This design was run with a modified .lib file in place of the original IHP SG13G2 PDK's. Gate delays, capacitances and power were changed (see the excerpt below), so these are not the results of the original IHP SG13G2. The PDK's .lef, .gds and wire RC files are unchanged.

`src/rtl/pipe_register_if.sv`:
```
// Valid/ready handshake bundle for the elastic pipeline register.
// The producer side is in_*, the consumer side is out_*.
interface pipe_register_if #(
   parameter int WIDTH = 8
) ();
   logic [WIDTH-1:0] in_data;
   logic             in_valid;
   logic             in_ready;
   logic [WIDTH-1:0] out_data;
   logic             out_valid;
   logic             out_ready;

   // The environment drives items in and accepts items out
   modport master (
      output in_data,
      output in_valid,
      input  in_ready,
      input  out_data,
      input  out_valid,
      output out_ready
   );

   // The pipeline register accepts items in and presents items out
   modport slave (
      input  in_data,
      input  in_valid,
      output in_ready,
      output out_data,
      output out_valid,
      input  out_ready
   );
endinterface

```
`src/rtl/pipe_register.sv`:
```
// Elastic pipeline register: STAGES x WIDTH chain with valid/ready at both ends,
// bubble collapsing, synchronous flush and a registered occupancy count.
module pipe_register #(
   parameter int WIDTH  = 8,
   parameter int STAGES = 3
) (
   input  logic                            clk,
   input  logic                            rst,
   input  logic                            flush,
   pipe_register_if.slave                  bus,
   output logic [$clog2(STAGES + 1) - 1:0] count
);

   localparam int CW = $clog2(STAGES + 1);

   logic [WIDTH-1:0]  data_q [STAGES];
   logic [WIDTH-1:0]  data_d [STAGES];
   logic [STAGES-1:0] valid_q;
   logic [STAGES-1:0] valid_d;
   logic [CW-1:0]     count_q;
   logic [CW-1:0]     count_d;
   logic [STAGES-1:0] stageAdv;
   logic              inReady;
   logic              inXfer;
   logic              outXfer;

   // A stage can move only if the consumer takes the head or some stage at or
   // beyond it is empty; computed per stage to keep the ready chain loop-free.
   always_comb begin
      logic allFull;
      allFull  = 1'b1;
      stageAdv = '0;
      for (int i = 0; i < STAGES; i++) begin
         allFull = 1'b1;
         for (int j = i; j < STAGES; j++) begin
            allFull = allFull & valid_q[j];
         end
         stageAdv[i] = bus.out_ready || !allFull;
      end
   end

   assign inReady = stageAdv[0] && !flush;
   assign inXfer  = bus.in_valid && inReady;
   assign outXfer = valid_q[STAGES-1] && bus.out_ready;

   // Every advancing stage pulls from its upstream neighbour; stage 0 pulls from the input
   always_comb begin
      valid_d = valid_q;
      for (int i = 0; i < STAGES; i++) begin
         data_d[i] = data_q[i];
      end
      if (stageAdv[0]) begin
         data_d[0]  = bus.in_data;
         valid_d[0] = inXfer;
      end
      for (int i = 1; i < STAGES; i++) begin
         if (stageAdv[i]) begin
            data_d[i]  = data_q[i-1];
            valid_d[i] = valid_q[i-1];
         end
      end
   end

   // Occupancy tracks transfers directly rather than recounting the valid bits
   always_comb begin
      count_d = count_q + CW'(inXfer) - CW'(outXfer);
   end

   // Flush empties the valid bits but leaves the data registers untouched
   always_ff @(posedge clk) begin
      if (rst) begin
         valid_q <= '0;
         count_q <= '0;
         for (int i = 0; i < STAGES; i++) begin
            data_q[i] <= '0;
         end
      end else if (flush) begin
         valid_q <= '0;
         count_q <= '0;
      end else begin
         valid_q <= valid_d;
         count_q <= count_d;
         for (int i = 0; i < STAGES; i++) begin
            data_q[i] <= data_d[i];
         end
      end
   end

   assign bus.in_ready  = inReady;
   assign bus.out_data  = data_q[STAGES-1];
   assign bus.out_valid = valid_q[STAGES-1];
   assign count         = count_q;

endmodule

```
`src/flat_wrapper.sv`:
```
// flat-port wrapper written by rule: the top's interface ports become plain ports
module pipe_register_flat 
#(
   parameter int WIDTH  = 8,
   parameter int STAGES = 3
)
  (clk, rst, flush, count, bus_in_data, bus_in_valid, bus_in_ready, bus_out_data, bus_out_valid, bus_out_ready);
  pipe_register_if #(.WIDTH(WIDTH)) bus_i ();
  input  logic clk;
  input  logic rst;
  input  logic flush;
  output logic [$clog2(STAGES + 1) - 1:0] count;
  input wire logic [$bits(bus_i.in_data)-1:0] bus_in_data;
  input wire logic [$bits(bus_i.in_valid)-1:0] bus_in_valid;
  output wire logic [$bits(bus_i.in_ready)-1:0] bus_in_ready;
  output wire logic [$bits(bus_i.out_data)-1:0] bus_out_data;
  output wire logic [$bits(bus_i.out_valid)-1:0] bus_out_valid;
  input wire logic [$bits(bus_i.out_ready)-1:0] bus_out_ready;
  assign bus_i.in_data = bus_in_data;
  assign bus_i.in_valid = bus_in_valid;
  assign bus_in_ready = bus_i.in_ready;
  assign bus_out_data = bus_i.out_data;
  assign bus_out_valid = bus_i.out_valid;
  assign bus_i.out_ready = bus_out_ready;
  pipe_register #(.WIDTH(WIDTH), .STAGES(STAGES)) u_core (.clk(clk), .rst(rst), .flush(flush), .bus(bus_i), .count(count));
endmodule
```
`config.mk`:
```
export PLATFORM = ihp-sg13g2
export DESIGN_NAME = pipe_register_flat
export DESIGN_NICKNAME = d
export VERILOG_FILES = /design/src/rtl/pipe_register_if.sv /design/src/rtl/pipe_register.sv /design/src/flat_wrapper.sv
export SDC_FILE = /design/constraint.sdc
export NUM_CORES = 1
export LEC_CHECK = 0
export ABC_AREA = 1
export BUFFER_PORTS_ARGS = -buffer_cell sg13g2_buf_2
export CELL_PAD_IN_SITES_DETAIL_PLACEMENT = 1
export CELL_PAD_IN_SITES_GLOBAL_PLACEMENT = 2
export CORE_MARGIN = 20
export CORE_UTILIZATION = 30
export CTS_CLUSTER_DIAMETER = 60
export CTS_CLUSTER_SIZE = 6
export DETAILED_ROUTE_END_ITERATION = 12
export LIB_FILES = /design/modified/sg13g2_stdcell_typ_1p20V_25C.lib
export MAX_ROUTING_LAYER = Metal4
export PLACE_DENSITY = 0.76
export SKIP_LAST_GASP = 1
export SYNTH_ARGS = -nofsm -noshare
export SYNTH_HDL_FRONTEND = slang
export SYNTH_SLANG_ARGS = --single-unit
```
`constraint.sdc`:
```
create_clock -name clk -period 1.2 [get_ports clk]
set_clock_uncertainty 0.2 [all_clocks]
set_input_delay 0.24 -clock clk [delete_from_list [all_inputs] [get_ports clk]]
set_output_delay 0.24 -clock clk [all_outputs]
set_load 0.03 [all_outputs]
```
`ihp-sg13g2_excerpts/config.mk`:
```
# Excerpt of ihp-sg13g2/config.mk
# The design's config.mk overrides what is set with ?=.
export DONT_USE_CELLS += \
sg13g2_lgcp_1 \
sg13g2_sighold \
sg13g2_slgcp_1 \
sg13g2_dfrbp_2
export CORE_MARGIN ?= 17.5
export PLACE_DENSITY ?= 0.65
export MIN_ROUTING_LAYER    ?= Metal2
export MAX_ROUTING_LAYER    ?= Metal5
```
`ihp-sg13g2_excerpts/tech.lef`:
```
# Excerpt of ihp-sg13g2/lef/sg13g2_tech.lef
LAYER Metal1
  TYPE ROUTING ;
  DIRECTION HORIZONTAL ;
  PITCH 0.42 ;
  WIDTH 0.16 ;
END Metal1
LAYER Metal2
  TYPE ROUTING ;
  DIRECTION VERTICAL ;
  PITCH 0.48 ;
  WIDTH 0.20 ;
END Metal2
LAYER Metal3
  TYPE ROUTING ;
  DIRECTION HORIZONTAL ;
  PITCH 0.42 ;
  WIDTH 0.20 ;
END Metal3
LAYER Metal4
  TYPE ROUTING ;
  DIRECTION VERTICAL ;
  PITCH 0.48 ;
  WIDTH 0.20 ;
END Metal4
LAYER Metal5
  TYPE ROUTING ;
  DIRECTION HORIZONTAL ;
  PITCH 0.42 ;
  WIDTH 0.20 ;
END Metal5
# Excerpt of ihp-sg13g2/lef/sg13g2_stdcell.lef
SITE CoreSite
  CLASS CORE ;
  SIZE 0.48 BY 3.78 ;
END CoreSite
```
`ihp-sg13g2_excerpts/setRC.tcl`:
```
# Excerpt of ihp-sg13g2/setRC.tcl
# kohm/um and pF/um, for estimates until the routed wires are extracted.
set_layer_rc -layer Metal2 -resistance 2.53519E-03 -capacitance 1.69121E-04
set_layer_rc -layer Metal3 -resistance 1.54329E-03 -capacitance 1.82832E-04
set_layer_rc -layer Metal4 -resistance 6.31424E-04 -capacitance 1.66454E-04
set_layer_rc -layer Metal5 -resistance 6.84051E-04 -capacitance 8.57431E-05
set_wire_rc -signal -resistance 2.07259E-03 -capacitance 1.73072E-04
set_wire_rc -clock -resistance 2.48603E-03 -capacitance 1.44812E-04
```
`ihp-sg13g2_excerpts/modified/cells.lib`:
```
/* Modified .lib (not the original IHP SG13G2 values) */
/* An excerpt, not the whole library; the values are the modified ones that the flow read. It holds,
   for a selection of cell families, the type with the most total area after synthesis of the first
   run. Some cells of the worst setup path after synthesis of the first run are included. Some of
   that path's arcs have their delay table, with only the index points near the path's slews and
   loads. The other tables are samples, cut to their first index points. Other cells, attributes and
   tables are omitted. */
/* /design/modified/sg13g2_stdcell_typ_1p20V_25C.lib (modified) */
library (sg13g2_stdcell_typ_1p20V_25C) {
  delay_model : table_lookup;
  capacitive_load_unit (1,pf);
  leakage_power_unit : "1pW";
  time_unit : "1ns";
  voltage_unit : "1V";
  nom_voltage : 1.2;
  power_lut_template (POWER_7x7ds1) {
    variable_1 : input_transition_time;
    variable_2 : total_output_net_capacitance;
  }
  lu_table_template (TIMING_DELAY_7x7ds1) {
    variable_1 : input_net_transition;
    variable_2 : total_output_net_capacitance;
  }
  power_lut_template (passive_POWER_7x1ds1) {
    variable_1 : input_transition_time;
  }
  cell (sg13g2_buf_4) {
    area : 14.5152;
    cell_leakage_power : 580.249;
    pin (X) {
      direction : "output";
      function : "A";
      timing () {
        related_pin : "A";
        timing_sense : positive_unate;
        timing_type : combinational;
        cell_rise (TIMING_DELAY_7x7ds1) {
          index_1 ("0.0186, 0.0966");
          index_2 ("0.001, 0.0936");
          values ( \
            "0.0552729, 0.114248", \
            "0.0877984, 0.147696" \
          );
        }
      }
    }
    pin (A) {
      direction : "input";
      capacitance : 0.00373917;
      rise_capacitance : 0.00389779;
      fall_capacitance : 0.00358056;
    }
  }
  cell (sg13g2_dfrbpq_1) {
    area : 48.9888;
    cell_leakage_power : 811.72;
    pin (Q) {
      direction : "output";
      function : "IQ";
      timing () {
        related_pin : "CLK";
        timing_sense : non_unate;
        timing_type : rising_edge;
        cell_rise (TIMING_DELAY_7x7ds1) {
          index_1 ("0.0186, 0.0966");
          index_2 ("0.039, 0.0648");
          values ( \
            "0.243682, 0.309803", \
            "0.278883, 0.344674" \
          );
        }
      }
    }
    pin (CLK) {
      direction : "input";
      capacitance : 0.0026035;
      rise_capacitance : 0.00279119;
      fall_capacitance : 0.00238453;
      internal_power () {
        rise_power (passive_POWER_7x1ds1) {
          index_1 ("0.0186, 0.0966");
          values ( \
            "0.0114887, 0.0110869" \
          );
        }
      }
    }
    pin (D) {
      direction : "input";
      capacitance : 0.00133444;
      rise_capacitance : 0.00132496;
      fall_capacitance : 0.00134394;
    }
    pin (RESET_B) {
      direction : "input";
      capacitance : 0.00478146;
      rise_capacitance : 0.00479079;
      fall_capacitance : 0.00477368;
    }
    ff (IQ,IQN) {
      clear : "RESET_B'";
      clocked_on : "CLK";
      next_state : "D";
    }
  }
  cell (sg13g2_inv_1) {
    area : 5.4432;
    cell_leakage_power : 156.878;
    pin (Y) {
      direction : "output";
      function : "!(A)";
      timing () {
        related_pin : "A";
        timing_sense : negative_unate;
        timing_type : combinational;
        cell_fall (TIMING_DELAY_7x7ds1) {
          index_1 ("0.0186, 0.0966");
          index_2 ("0.0234, 0.039");
          values ( \
            "0.0865778, 0.12793", \
            "0.14142, 0.186578" \
          );
        }
      }
    }
    pin (A) {
      direction : "input";
      capacitance : 0.00246601;
      rise_capacitance : 0.00251051;
      fall_capacitance : 0.00242151;
    }
  }
  cell (sg13g2_nand2_1) {
    area : 7.2576;
    cell_leakage_power : 121.056;
    pin (Y) {
      direction : "output";
      function : "!(A*B)";
      internal_power () {
        related_pin : "B";
        rise_power (POWER_7x7ds1) {
          index_1 ("0.0186, 0.0966");
          index_2 ("0.001, 0.0234, 0.039");
          values ( \
            "0.00132352, 0.00142363, 0.00140688", \
            "0.00122002, 0.00133127, 0.00133479" \
          );
        }
      }
    }
    pin (A) {
      direction : "input";
      capacitance : 0.0024819;
      rise_capacitance : 0.00251777;
      fall_capacitance : 0.00244603;
    }
    pin (B) {
      direction : "input";
      capacitance : 0.00256118;
      rise_capacitance : 0.00266259;
      fall_capacitance : 0.00245977;
    }
  }
  cell (sg13g2_nand2_2) {
    area : 10.8864;
    pin (Y) {
      direction : "output";
      function : "!(A*B)";
      timing () {
        related_pin : "A";
        timing_sense : negative_unate;
        timing_type : combinational;
        cell_rise (TIMING_DELAY_7x7ds1) {
          index_1 ("0.0966, 0.174, 0.3294");
          index_2 ("0.001, 0.0468");
          values ( \
            "0.0284495, 0.094427", \
            "0.0349844, 0.118963", \
            "0.0428188, 0.157205" \
          );
        }
      }
    }
    pin (A) {
      direction : "input";
      capacitance : 0.00480879;
      rise_capacitance : 0.00488843;
      fall_capacitance : 0.00472917;
    }
    pin (B) {
      direction : "input";
      capacitance : 0.00491329;
      rise_capacitance : 0.00511899;
      fall_capacitance : 0.0047076;
    }
  }
  cell (sg13g2_nand4_1) {
    area : 10.8864;
    pin (Y) {
      direction : "output";
      function : "!(A*B*C*D)";
      timing () {
        related_pin : "D";
        timing_sense : negative_unate;
        timing_type : combinational;
        cell_fall (TIMING_DELAY_7x7ds1) {
          index_1 ("0.0966, 0.174");
          index_2 ("0.001, 0.0234");
          values ( \
            "0.0794196, 0.211689", \
            "0.092345, 0.228808" \
          );
        }
      }
    }
    pin (A) {
      direction : "input";
      capacitance : 0.00246909;
      rise_capacitance : 0.00249612;
      fall_capacitance : 0.00244204;
    }
    pin (B) {
      direction : "input";
      capacitance : 0.00258889;
      rise_capacitance : 0.002672;
      fall_capacitance : 0.00250577;
    }
    pin (C) {
      direction : "input";
      capacitance : 0.002605;
      rise_capacitance : 0.00269904;
      fall_capacitance : 0.00251096;
    }
    pin (D) {
      direction : "input";
      capacitance : 0.00257943;
      rise_capacitance : 0.00268429;
      fall_capacitance : 0.00247458;
    }
  }
  cell (sg13g2_nor2_2) {
    area : 10.8864;
    cell_leakage_power : 217.278;
    pin (Y) {
      direction : "output";
      function : "!(A+B)";
      timing () {
        related_pin : "A";
        timing_sense : negative_unate;
        timing_type : combinational;
        cell_rise (TIMING_DELAY_7x7ds1) {
          index_1 ("0.0186, 0.0966");
          index_2 ("0.001, 0.0234, 0.039");
          values ( \
            "0.0346672, 0.0934586, 0.133373", \
            "0.0552007, 0.12047, 0.161085" \
          );
        }
      }
    }
    pin (A) {
      direction : "input";
      capacitance : 0.00580332;
      rise_capacitance : 0.0057576;
      fall_capacitance : 0.00584904;
    }
    pin (B) {
      direction : "input";
      capacitance : 0.00560432;
      rise_capacitance : 0.00575112;
      fall_capacitance : 0.00545751;
    }
  }
  cell (sg13g2_o21ai_1) {
    area : 9.072;
    cell_leakage_power : 239.35;
    pin (Y) {
      direction : "output";
      function : "!((A1+A2)*B1)";
      timing () {
        related_pin : "A1";
        timing_sense : negative_unate;
        timing_type : combinational;
        cell_rise (TIMING_DELAY_7x7ds1) {
          index_1 ("0.0186, 0.0966");
          index_2 ("0.001, 0.0234");
          values ( \
            "0.0601573, 0.201264", \
            "0.0858135, 0.230429" \
          );
        }
      }
      internal_power () {
        related_pin : "B1";
        rise_power (POWER_7x7ds1) {
          index_1 ("0.0186, 0.0966");
          index_2 ("0.001, 0.0234");
          values ( \
            "0.00144996, 0.00188966", \
            "0.00131865, 0.00168758" \
          );
        }
      }
    }
    pin (A1) {
      direction : "input";
      capacitance : 0.00246123;
      rise_capacitance : 0.00252885;
      fall_capacitance : 0.00239361;
    }
    pin (A2) {
      direction : "input";
      capacitance : 0.00243864;
      rise_capacitance : 0.0025751;
      fall_capacitance : 0.00230217;
    }
    pin (B1) {
      direction : "input";
      capacitance : 0.00234303;
      rise_capacitance : 0.00240872;
      fall_capacitance : 0.00227734;
    }
  }
  cell (sg13g2_tiehi) {
    area : 7.2576;
    cell_leakage_power : 99.8737;
    pin (L_HI) {
      direction : "output";
      function : "1";
    }
  }
  cell (sg13g2_xnor2_1) {
    area : 14.5152;
    cell_leakage_power : 373.953;
    pin (Y) {
      direction : "output";
      function : "!(A^B)";
      timing () {
        related_pin : "A";
        timing_sense : non_unate;
        timing_type : combinational;
        cell_rise (TIMING_DELAY_7x7ds1) {
          index_1 ("0.0186, 0.0966, 0.174");
          index_2 ("0.001, 0.0234, 0.039");
          values ( \
            "0.055484, 0.190143, 0.281874", \
            "0.0835766, 0.222955, 0.315057", \
            "0.101028, 0.251294, 0.344192" \
          );
        }
      }
    }
    pin (A) {
      direction : "input";
      capacitance : 0.00500339;
      rise_capacitance : 0.00503293;
      fall_capacitance : 0.00497385;
    }
    pin (B) {
      direction : "input";
      capacitance : 0.0045286;
      rise_capacitance : 0.00454755;
      fall_capacitance : 0.00450964;
    }
  }
}
```
Results with the modified .lib:
# The excerpt's cells in the synthesized netlist of the first run
# cell n area_um2
set synth_cells_by_type {}
lappend synth_cells_by_type {dfrbpq_1 29 1420.7}
lappend synth_cells_by_type {o21ai_1 29 263.1}
lappend synth_cells_by_type {nand2_1 23 166.9}
lappend synth_cells_by_type {inv_1 25 136.1}
lappend synth_cells_by_type {nand2_2 3 32.7}
lappend synth_cells_by_type {nand4_1 2 21.8}
lappend synth_cells_by_type {nor2_2 2 21.8}
lappend synth_cells_by_type {buf_4 1 14.5}
lappend synth_cells_by_type {xnor2_1 1 14.5}
lappend synth_cells_by_type {tiehi 1 7.3}
lappend synth_cells_by_type {{other types (9)} 19 179.6}
lappend synth_cells_by_type {total 135 2278.9}

# Cell delays on the worst setup path before layout of the first run
# OpenSTA, ideal clock, no wires.
dict set report synth_launch {
  path_kind {register -> output}
  launch_clk_at_ns 0.0000
}
# cell arc edge_in_out input_slew_ns load_pF cell_delay_ns out_arrival_ns
set synth_path_arcs {}
lappend synth_path_arcs {dfrbpq_1 CLK->Q rise->rise 0.0000 0.0406 0.2393 0.2393}
lappend synth_path_arcs {nand4_1 D->Y rise->fall 0.1582 0.0121 0.1569 0.3962}
lappend synth_path_arcs {nand2_2 A->Y fall->rise 0.1252 0.0132 0.0501 0.4464}
lappend synth_path_arcs {inv_1 A->Y rise->fall 0.0406 0.0300 0.1200 0.5664}
dict set report synth_capture {
  arrival_time_ns 0.5664
  t_required_ns 0.7600
  path_slack_ns 0.1936
}

Results with the modified .lib:
==> metrics.md, run 1 <==
| Metric | Value |
|---|---|
| Final period util | `93.3%` |
| CP Class | `reg2out` |
| Pre-CTS setup slack | `0.111 ns` |
| CP bufs+invs | `2` |
| All-Layer GR Usage | `5.42%` |
| Least-Margin Pin Slew | `0.147 ns` |
| RSZ-0062 raised after global routing | `false` |
| Sum Neg Setup Slack | `0 ns` |
| Highest-delay cell along the critical path | `dfrbpq_1` |
| Port bufs | `24` |
| Status | `completed` |
| Distinct cells, synth | `19` |
| Crit path depth | `4` |
| Drt first pass iters | `3` |
| Die X | `127 um` |
| CTS buffer count | `9` |
| Min cycle time layout | `1.12 ns` |
| Synth-to-layout area growth | `28.3%` |
| Clk pwr share | `26.9%` |
| Final Wtd Congestion | `approximately 0.59` |
| Ys Warns | `1` |
| Sequential share of power | `approximately 69%` |
| P per Cell Area | `704 mW/mm2` |
| Clk pin slew, worst setup/hold paths | `0.03 ns` |
| Syn_area_per_cell | `between 15 and 20 um2` |
| Min Hold Slack | `0.00985 ns` |
| FF-to-FF setup slack | `0.26 ns` |
| DP Wirelength | `3080 um` |
| Initial antenna violation count | `0` |
| Final setup violation count | `0` |
| Drt drc | `0` |
| Die Y | `127 um` |
| Share of layout cells above drive strength 1 | `22.1%` |
| Largest net degree at the start of global routing | `9` |
| Routed WL | `around 4000 um` |
| Fin area | `0.00292 mm2` |
| Initial Util | `31.5%` |
| Latest clock arrival within the worst-skew pair | `0.16 ns` |
| Global-route wire length before repair | `roughly 6600 um` |
| CP Cell Sequence | `nand4_1, nand2_2, inv_1, buf_2` |
| Max cap viols | `0` |
| Post-DRT Antenna Nets | `0` |
| NumNets Final | `216` |
| Hold Fails Final Rpt | `0` |
| Worst Path Required | `0.76 ns` |
| Hold Crit Class | `in2reg` |
| Max-fanout violation count | `0` |
| Internal | `between 0.0015 and 0.002 W` |
| Multi-input logic area | `686 um2` |
| Commonest non-fill, non-tap cells in the layout | `29 x o21ai_1, 29 x tiehi, 28 x dfrbpq_1` |
| Tap Cells | `0` |
| Peak supply drop | `3.24 mV` |
| Leakage | `449 nW` |
| Worst-path fanout max | `4` |
| Register area | `0.00142 mm2` |
| Reg2Reg Launch Point | `u_core.valid_q[2]` |
| CP peak stage delay | `between 0.15 and 0.2 ns` |
| Final Max Tran Viols | `0` |
| Iter 0 DRT Violations | `23` |
| Critical path origin | `u_core.valid_q[1]` |
| Slew headroom | `94.1%` |
| Worst Path Arrival | `0.68 ns` |
| H-Tree Depth | `3` |
| FP Rows | `22` |
| Gr ovfl total | `0` |
| Cell count after synthesis | `135` |
| Area of the die | `0.0162 mm2` |
| Logic pwr share | `4.6%` |
| Via count | `approximately 950` |
| Placed Instances | `188` |
| Post-CTS setup buffer count | `0` |
| Register area share after synthesis | `a little over 60%` |
| Fin worst setup slack | `approximately 0.08 ns` |
| Cell area after synthesis | `0.00228 mm2` |
| TritonCTS clock tree | `built` |
| Total core area | `0.00722 mm2` |
| Clk sink count | `29` |
| Vias per cell | `4.65` |
| Filler cells | `534` |
| Crit path launch type | `flop` |
| F_max | `around 890 MHz` |
| CP delay by family, top | `simple AND/OR/NAND/NOR gates` |
| Worst R2R Path Depth | `6` |
| Dpl cell area | `0.00270 mm2` |
| Root Buffer | `buf_4` |
| Number of global-route vias before repair | `1115` |
| Switching pwr | `0.000277 W` |
| Critical Path End Type | `output pin` |
| Max Root-Sink Buffers | `2` |
| FF+latch count, synth | `29` |
| Final Non-Filler Cells | `204` |
| Switch share | `a little over an eighth` |
| I/O pins | `25` |
| Crit path to | `bus_in_ready` |
| Inserted Diodes | `0` |
| Reg2reg end | `u_core.data_q[0][11]` |
| Wire length per cell | `19.1 um` |
-- stage by stage --
step,total power (W),utilization [%]
global route,0.00214,40.5
global placement,0.00150,37.4
finish,0.00206,40.5
CTS,0.00208,40.2
floorplan,0.00147,-
detailed placement,0.00151,37.4
-- cell type report --
type	instances	share of cell area, %
Inverter	26	4.90
Multi-Input combinational cell	77	23.4
Clock buffer	12	5.40
Timing Repair Buffer	31	10.4
Sequential cell	29	48.6
Tie cell	29	7.20
-- sequential cells by signal, indices dropped and copies added (netlist names) --
signal,count
u_core.data_q,24
u_core.count,2
u_core.valid_q,3
-- cell families (layout without fill, tap and decap cells) --
family                 count (synthesis)  in the layout  share of synthesized area, %
flip-flops                            29             29                          62.3
buffers and inverters                 28             69                          7.25
other                                  1             29                         0.318
XOR/XNOR                               1              1                         0.637
AND/OR/NAND/NOR                       47             47                          17.9
AO/OA/AOI/OAI                         29             29                          11.5
-- power by group through the flow --
stage / logic [W] / registers (W) / clock network [W]
floorplan: 0.0000469 / 0.00142 / 0
global placement: 0.0000828 / 0.00142 / 0
detailed placement: 0.0000862 / 0.00142 / 0
CTS: 0.0000930 / 0.00141 / 0.000580
global route: 0.000110 / 0.00141 / 0.000616
finish: 0.0000946 / 0.00141 / 0.000555
-- how the worst min path moves through the flow --
stage | startpoint | depth (start not counted) | slack, ns | end
final | bus_in_data[1] | 3 | 0.01 | u_core.data_q[0][1]
after global routing | bus_in_data[3] | 3 | 0.003 | u_core.data_q[0][3]
after CTS | bus_in_data[1] | 3 | 0.0004 | u_core.data_q[0][1]
after detailed placement | u_core.data_q[0][6] | 2 | 0.04 | u_core.data_q[0][14]
after global placement | u_core.data_q[0][6] | 2 | 0.04 | u_core.data_q[0][14]
after floorplan | u_core.data_q[0][2] | 2 | 0.03 | u_core.data_q[0][10]
-- routing by layer --
layer   vias to the layer above  wire (um)  part of all wire [%]  track usage [%]
Metal1                      550          -                     -                -
Metal2                      394       2230                    57             9.99
Metal3                        4       1650                    42             6.06
Metal4                        0         10                  0.26                0
Metal5                        -          0                     0                -
-- timing repair --
item | 4_1_cts | 5_1_grt
resized for setup | 0 | 1
setup endpoints to repair | 0 | 1
hold endpoints to repair | 3 | 1
hold buffers | 3 | 1
-- worst register-to-register path: stages (launching register included) --
cell and delay, ns:
dfrbpq_2 0.19, nor2b_2 0.12, nand2_2 0.04, inv_2 0.04, o21ai_1 0.05, buf_1 0.10
o21ai_1 0.08
-- cell usage after synthesis --
cell / n / area [um2]
dfrbpq_1: 29 / 1420
o21ai_1: 29 / 263
inv_1: 25 / 136
nand2_1: 23 / 167
nand2b_1: 10 / 90.7
nand2_2: 3 / 32.7
nand4_1: 2 / 21.8
nor2_2: 2 / 21.8
nor2b_1: 2 / 18.1
buf_1: 1 / 7.26
buf_4: 1 / 14.5
inv_2: 1 / 7.26
nand2b_2: 1 / 14.5
nand3_1: 1 / 9.07
nand3b_1: 1 / 12.7
nor2_1: 1 / 7.26
nor2b_2: 1 / 12.7
tiehi: 1 / 7.26
xnor2_1: 1 / 14.5
(Power assumes the default switching activity.)
==> run 2, diff against run 1 <==
Settings changed: CORE_ASPECT_RATIO set to 1.25.
Results with the modified .lib:
==> metrics.md, run 2 (synthesis results as in run 1) <==
| Metric | Value |
|---|---|
| Share of layout cells above drive strength 1 | `21.6%` |
| Critical Path End Type | `output pin` |
| Crit path launch type | `flop` |
| Switching pwr | `0.000279 W` |
| Sum Neg Setup Slack | `0 ns` |
| DP Wirelength | `3130 um` |
| Initial Util | `approximately 31%` |
| Final Max Tran Viols | `0` |
| Max Root-Sink Buffers | `2` |
| Worst-path fanout max | `4` |
| Post-DRT Antenna Nets | `0` |
| Via count | `935` |
| Initial antenna violation count | `0` |
| Status | `completed` |
| Final period util | `95.0%` |
| Worst Path Arrival | `around 0.70 ns` |
| I/O pins | `25` |
| Worst Path Required | `~0.76 ns` |
| Die Y | `between 100 and 150 um` |
| Switch share | `13.5%` |
| Clk sink count | `29` |
| H-Tree Depth | `3` |
| FP Rows | `25` |
| Peak supply drop | `3.95 mV` |
| Area of the die | `roughly 0.016 mm2` |
| Port bufs | `24` |
| Latest clock arrival within the worst-skew pair | `~0.16 ns` |
| Pre-CTS setup slack | `0.105 ns` |
| Max FFs per register | `24` |
| Hold Fails Final Rpt | `0` |
| Synth-to-layout area growth | `28.7%` |
| Post-CTS setup buffer count | `0` |
| Iter 0 DRT Violations | `33` |
| Die X | `118 um` |
| Gr ovfl total | `0` |
| Min Hold Slack | `0.0128 ns` |
| Final Non-Filler Cells | `204` |
| Drt first pass iters | `4` |
| Total core area | `0.00735 mm2` |
| Internal | `0.00178 W` |
| Post-CTS Resized | `0` |
| CP Class | `reg2out` |
| F_max | `about 880 MHz` |
| Leakage | `461 nW` |
| Largest net degree at the start of global routing | `9` |
| Sequential share of power | `around two thirds` |
| Hold Crit Class | `in2reg` |
| Vias per cell | `4.58` |
| Multi-input logic area | `686 um2` |
| Logic pwr share | `4.6%` |
| Max cap viols | `0` |
| Tap Cells | `0` |
| Slew headroom | `93.8%` |
| Total power | `around 0.0021 W` |
| CTS buffer count | `9` |
| RSZ-0062 raised after global routing | `false` |
| Final Wtd Congestion | `0.595` |
| Placed Instances | `187` |
| All-Layer GR Usage | `5.15%` |
| Fin worst setup slack | `0.0597 ns` |
| Global-route wire length before repair | `6360 um` |
| Max-fanout violation count | `0` |
| Commonest non-fill, non-tap cells in the layout | `29 x o21ai_1, 29 x dfrbpq_1, 29 x tiehi` |
| Routed WL | `just under 4000 um` |
| NumNets Final | `216` |
| Most flops, register | `u_core.data_q` |
| Clk pwr share | `between 20% and 30%` |
| Wire length per cell | `roughly 19 um` |
| Drt drc | `0` |
| Root Buffer | `buf_4` |
| Clk pin slew, worst setup/hold paths | `about 0.03 ns` |
| Min cycle time layout | `1.14 ns` |
| Final setup violation count | `0` |
| TritonCTS clock tree | `built` |
| Register area | `~0.0014 mm2` |
| Inserted Diodes | `0` |
| P per Cell Area | `704 mW/mm2` |
| Least-Margin Pin Slew | `0.156 ns` |
| Filler cells | `~540` |
| Number of global-route vias before repair | `1053` |
-- run 2: what timing repair did --
item,in CTS,in global routing
setup endpoints to repair,0,1
hold endpoints to repair,0,5
hold buffers,0,5
-- run 2: power groups by stage --
stage          combinational, W  sequential (W)  clock (W)
4_1_cts               0.0000857         0.00141   0.000580
5_1_grt                0.000110         0.00141   0.000621
6_report              0.0000957         0.00141   0.000557
3_3_place_gp          0.0000818         0.00142          0
2_1_floorplan         0.0000469         0.00142          0
3_5_place_dp          0.0000853         0.00142          0
-- run 2: stage by stage --
stage	instance area, um2	util, %
detailed placement	2690	36.6
global placement	2690	36.6
floorplan	2480	-
finish	2930	39.9
CTS	2850	38.8
global route	2930	39.9
-- run 2: worst paths after layout --
check	startpoint	to	slack, ns	depth (start not counted)
setup reg to reg	u_core.valid_q[2]	u_core.data_q[0][14]	0.22	6
hold / removal	bus_in_data[5]	u_core.data_q[0][5]	0.01	3
hold reg to reg	u_core.data_q[0][1]	u_core.data_q[0][9]	0.05	2
setup / recovery	u_core.valid_q[1]	bus_in_ready	0.06	4
-- run 2: critical path, cell delays in order (launching register included) --
cell,delay [ns]
dfrbpq_1,0.19
nand4_1,0.16
nand2_2,0.06
inv_1,0.04
buf_2,0.09
-- run 2: layout make-up --
type	instances	share of cell area [%]
repair buffers	31	10.7
tie cells	29	7.18
inverters	26	4.89
flip-flops and latches	29	48.5
clock buffers	12	5.38
multi-input cells	77	23.4
-- run 2: metal layers --
layer,vias to the layer above,wire [um],GRT usage [%]
Metal1,550,-,-
Metal2,383,2390,10.1
Metal3,2,1500,5.31
Metal4,0,2,0
Metal5,-,0,-
==> run 3, diff against run 2 <==
Settings changed: ABC_AREA 1 to unset, PLACE_DENSITY 0.76 to 0.75.
Results with the modified .lib:
==> metrics.md, run 3 <==
| Metric | Value |
|---|---|
| Top FF cell, synth | `dfrbpq_1` |
| Hold Crit Class | `in2reg` |
| CP bufs+invs | `3` |
| Routed WL | `4240 um` |
| CP Class | `reg2out` |
| Drt drc | `0` |
| Metal4 wire length | `about 25 um` |
| Switch share | `14.3%` |
| Drt first pass iters | `4` |
| Syn_area_per_cell | `17.4 um2` |
| Max cap viols | `0` |
| Hold-fix buffers at CTS | `0` |
| Latest clock arrival within the worst-skew pair | `0.16 ns` |
| CP Cell Sequence | `nand3b_1, o21ai_1, buf_2, inv_8, buf_4` |
| Most flops, register | `u_core.data_q` |
| Largest net degree at the start of global routing | `9` |
| Initial Util | `31.5%` |
| Vias per cell | `approximately 5` |
| Global-route wire length before repair | `6700 um` |
| Filler cells | `approximately 550` |
| Leakage | `about 460 nW` |
| Critical Path End Type | `output pin` |
| Cell area after synthesis | `0.00233 mm2` |
| Port bufs | `24` |
| Clk pin slew, worst setup/hold paths | `0.03 ns` |
| Logic pwr share | `4.5%` |
| Fin area | `around 0.0029 mm2` |
| P per Cell Area | `709 mW/mm2` |
| Iter 0 DRT Violations | `37` |
| H-Tree Depth | `3` |
| Slew headroom | `90.2%` |
| Final Max Tran Viols | `0` |
| Ys Warns | `1` |
| Worst Path Required | `0.76 ns` |
| Distinct cells, synth | `22` |
| DP Wirelength | `3410 um` |
| Area of the die | `0.0165 mm2` |
| Inserted Diodes | `0` |
| FF+latch count, synth | `29` |
| Max FFs per register | `24` |
| CTS buffer count | `9` |
| Yosys top cell by area | `dfrbpq_1` |
| Commonest non-fill, non-tap cells in the layout | `34 x nand2_1, 29 x tiehi, 27 x buf_2, 27 x dfrbpq_1, 18 x a21oi_1` |
| FP Rows | `25` |
| CP delay by family, top | `buffers and inverters` |
| Least-Margin Pin Slew | `about 0.25 ns` |
| Peak supply drop | `4.53 mV` |
| Max-fanout violation count | `0` |
| Total power | `0.00207 W` |
| WL Metal3 | `1940 um` |
| Post-DRT Antenna Nets | `0` |
| Most common cell after layout, fill and taps aside | `nand2_1` |
| Final setup violation count | `0` |
| Highest-delay cell along the critical path | `dfrbpq_2` |
| Worst-path fanout max | `5` |
| Max Root-Sink Buffers | `2` |
| Min cycle time layout | `1.17 ns` |
| Share of layout cells above drive strength 1 | `20.4%` |
| Largest cells by area after synthesis | `dfrbpq_1 61%, nand2_1 11%, a21oi_1 7.0%, a22oi_1 3.7%, inv_1 2.3%` |
| Crit path launch type | `flop` |
| NumNets Final | `213` |
| Switching pwr | `0.000295 W` |
| Synth-to-layout area growth | `25.2%` |
| I/O pins | `25` |
| Final Wtd Congestion | `0.622` |
| Die X | `roughly 120 um` |
| Initial antenna violation count | `0` |
| Cell count after synthesis | `134` |
| Placed Instances | `187` |
| All-Layer GR Usage | `5.30%` |
| Post-synth top area share | `about three fifths` |
| Most instantiated library cell after synthesis | `nand2_1` |
| CP peak stage delay | `0.17 ns` |
| Top cells by count, synth | `34 x nand2_1, 29 x dfrbpq_1, 18 x a21oi_1` |
| Metal2 wire length | `roughly 2300 um` |
| Number of global-route vias before repair | `roughly 1100` |
| F_max | `approximately 860 MHz` |
| Min Hold Slack | `0.0135 ns` |
| Final period util | `97.2%` |
| Via count | `1001` |
| Dpl cell area | `between 0.002 and 0.003 mm2` |
| Tap Cells | `0` |
| Internal | `0.00177 W` |
| Clk sink count | `29` |
| Hold Fails Final Rpt | `0` |
| Wire length per cell | `21.1 um` |
| Sequential share of power | `68.1%` |
| Die Y | `roughly 140 um` |
| Post-layout util | `39.5%` |
| Clk pwr share | `27.4%` |
| Worst Path Arrival | `0.73 ns` |
| Final Non-Filler Cells | `201` |
| Gr ovfl total | `0` |
| Total core area | `0.00739 mm2` |
| Root Buffer | `buf_4` |
| TritonCTS clock tree | `built` |
| Status | `completed` |
| Register area share after synthesis | `between 60% and 70%` |
run 3: power by group through the flow:
stage	sequential [W]	clock (W)	combinational [W]
floorplan	0.00142	0	0.0000554
global placement	0.00142	0	0.0000895
detailed placement	0.00142	0	0.0000916
CTS	0.00141	0.000589	0.0000923
global route	0.00141	0.000629	0.000106
finish	0.00141	0.000567	0.0000923
run 3: worst paths after layout:
path | start | endpoint | slack [ns] | cells after the start
worst max register to register | u_core.valid_q[1] | u_core.data_q[0][9] | 0.13 | 6
worst max-delay path | u_core.valid_q[1] | bus_in_ready | 0.03 | 5
worst min-delay path | bus_in_data[6] | u_core.data_q[0][6] | 0.01 | 3
worst min register to register | u_core.data_q[0][15] | u_core.data_q[0][23] | 0.06 | 2
run 3: cell families (layout without fill, tap and decap cells):
kind of cell	count (synthesis)	count (layout)	share of synthesized area, %
and+or+nand+nor	55	55	18.9
AOI/OAI and AO/OA	30	30	12.5
DFF	29	29	61.0
buffers and inverters	17	56	6.00
xor gates and xnor gates	2	2	1.25
other	1	29	0.312
run 3: through the flow:
stage	setup TNS [ns]	setup WS (ns)
floorplan	0	0.120
global placement	0	0.0595
detailed placement	0	0.0227
CTS	0	0.00925
global route	-0.0155	-0.0155
finish	0	0.0335
run 3: what timing repair did:
item,4_1_cts,5_1_grt
cloned,0,0
pin swaps,0,1
resized for setup,2,2
setup endpoints to repair,1,1
setup buffers,0,2
run 3: per-layer routing:
layer	global-route usage, %	vias to the layer above	share of wire, %
Metal5	-	-	0
Metal4	0	0	0.59
Metal3	6.02	5	46
Metal2	9.68	427	54
Metal1	-	569	-
run 3: layout make-up:
| cell class | instances | area, um2 | share of cell area (%) |
|---|---|---|---|
| Sequential cell | 29 | 1420 | 48.8 |
| Multi-Input combinational cell | 87 | 762 | 26.1 |
| Timing Repair Buffer | 33 | 290 | 9.95 |
| Tie cell | 29 | 210 | 7.21 |
| Clock buffer | 12 | 158 | 5.41 |
| Inverter | 11 | 72.6 | 2.49 |
run 3: worst reg2reg max path, stage by stage, from the launching register on:
cell	delay, ns
dfrbpq_2	0.17
nand3b_1	0.07
buf_1	0.06
buf_1	0.08
and2_1	0.20
a22oi_1	0.12
inv_1	0.06
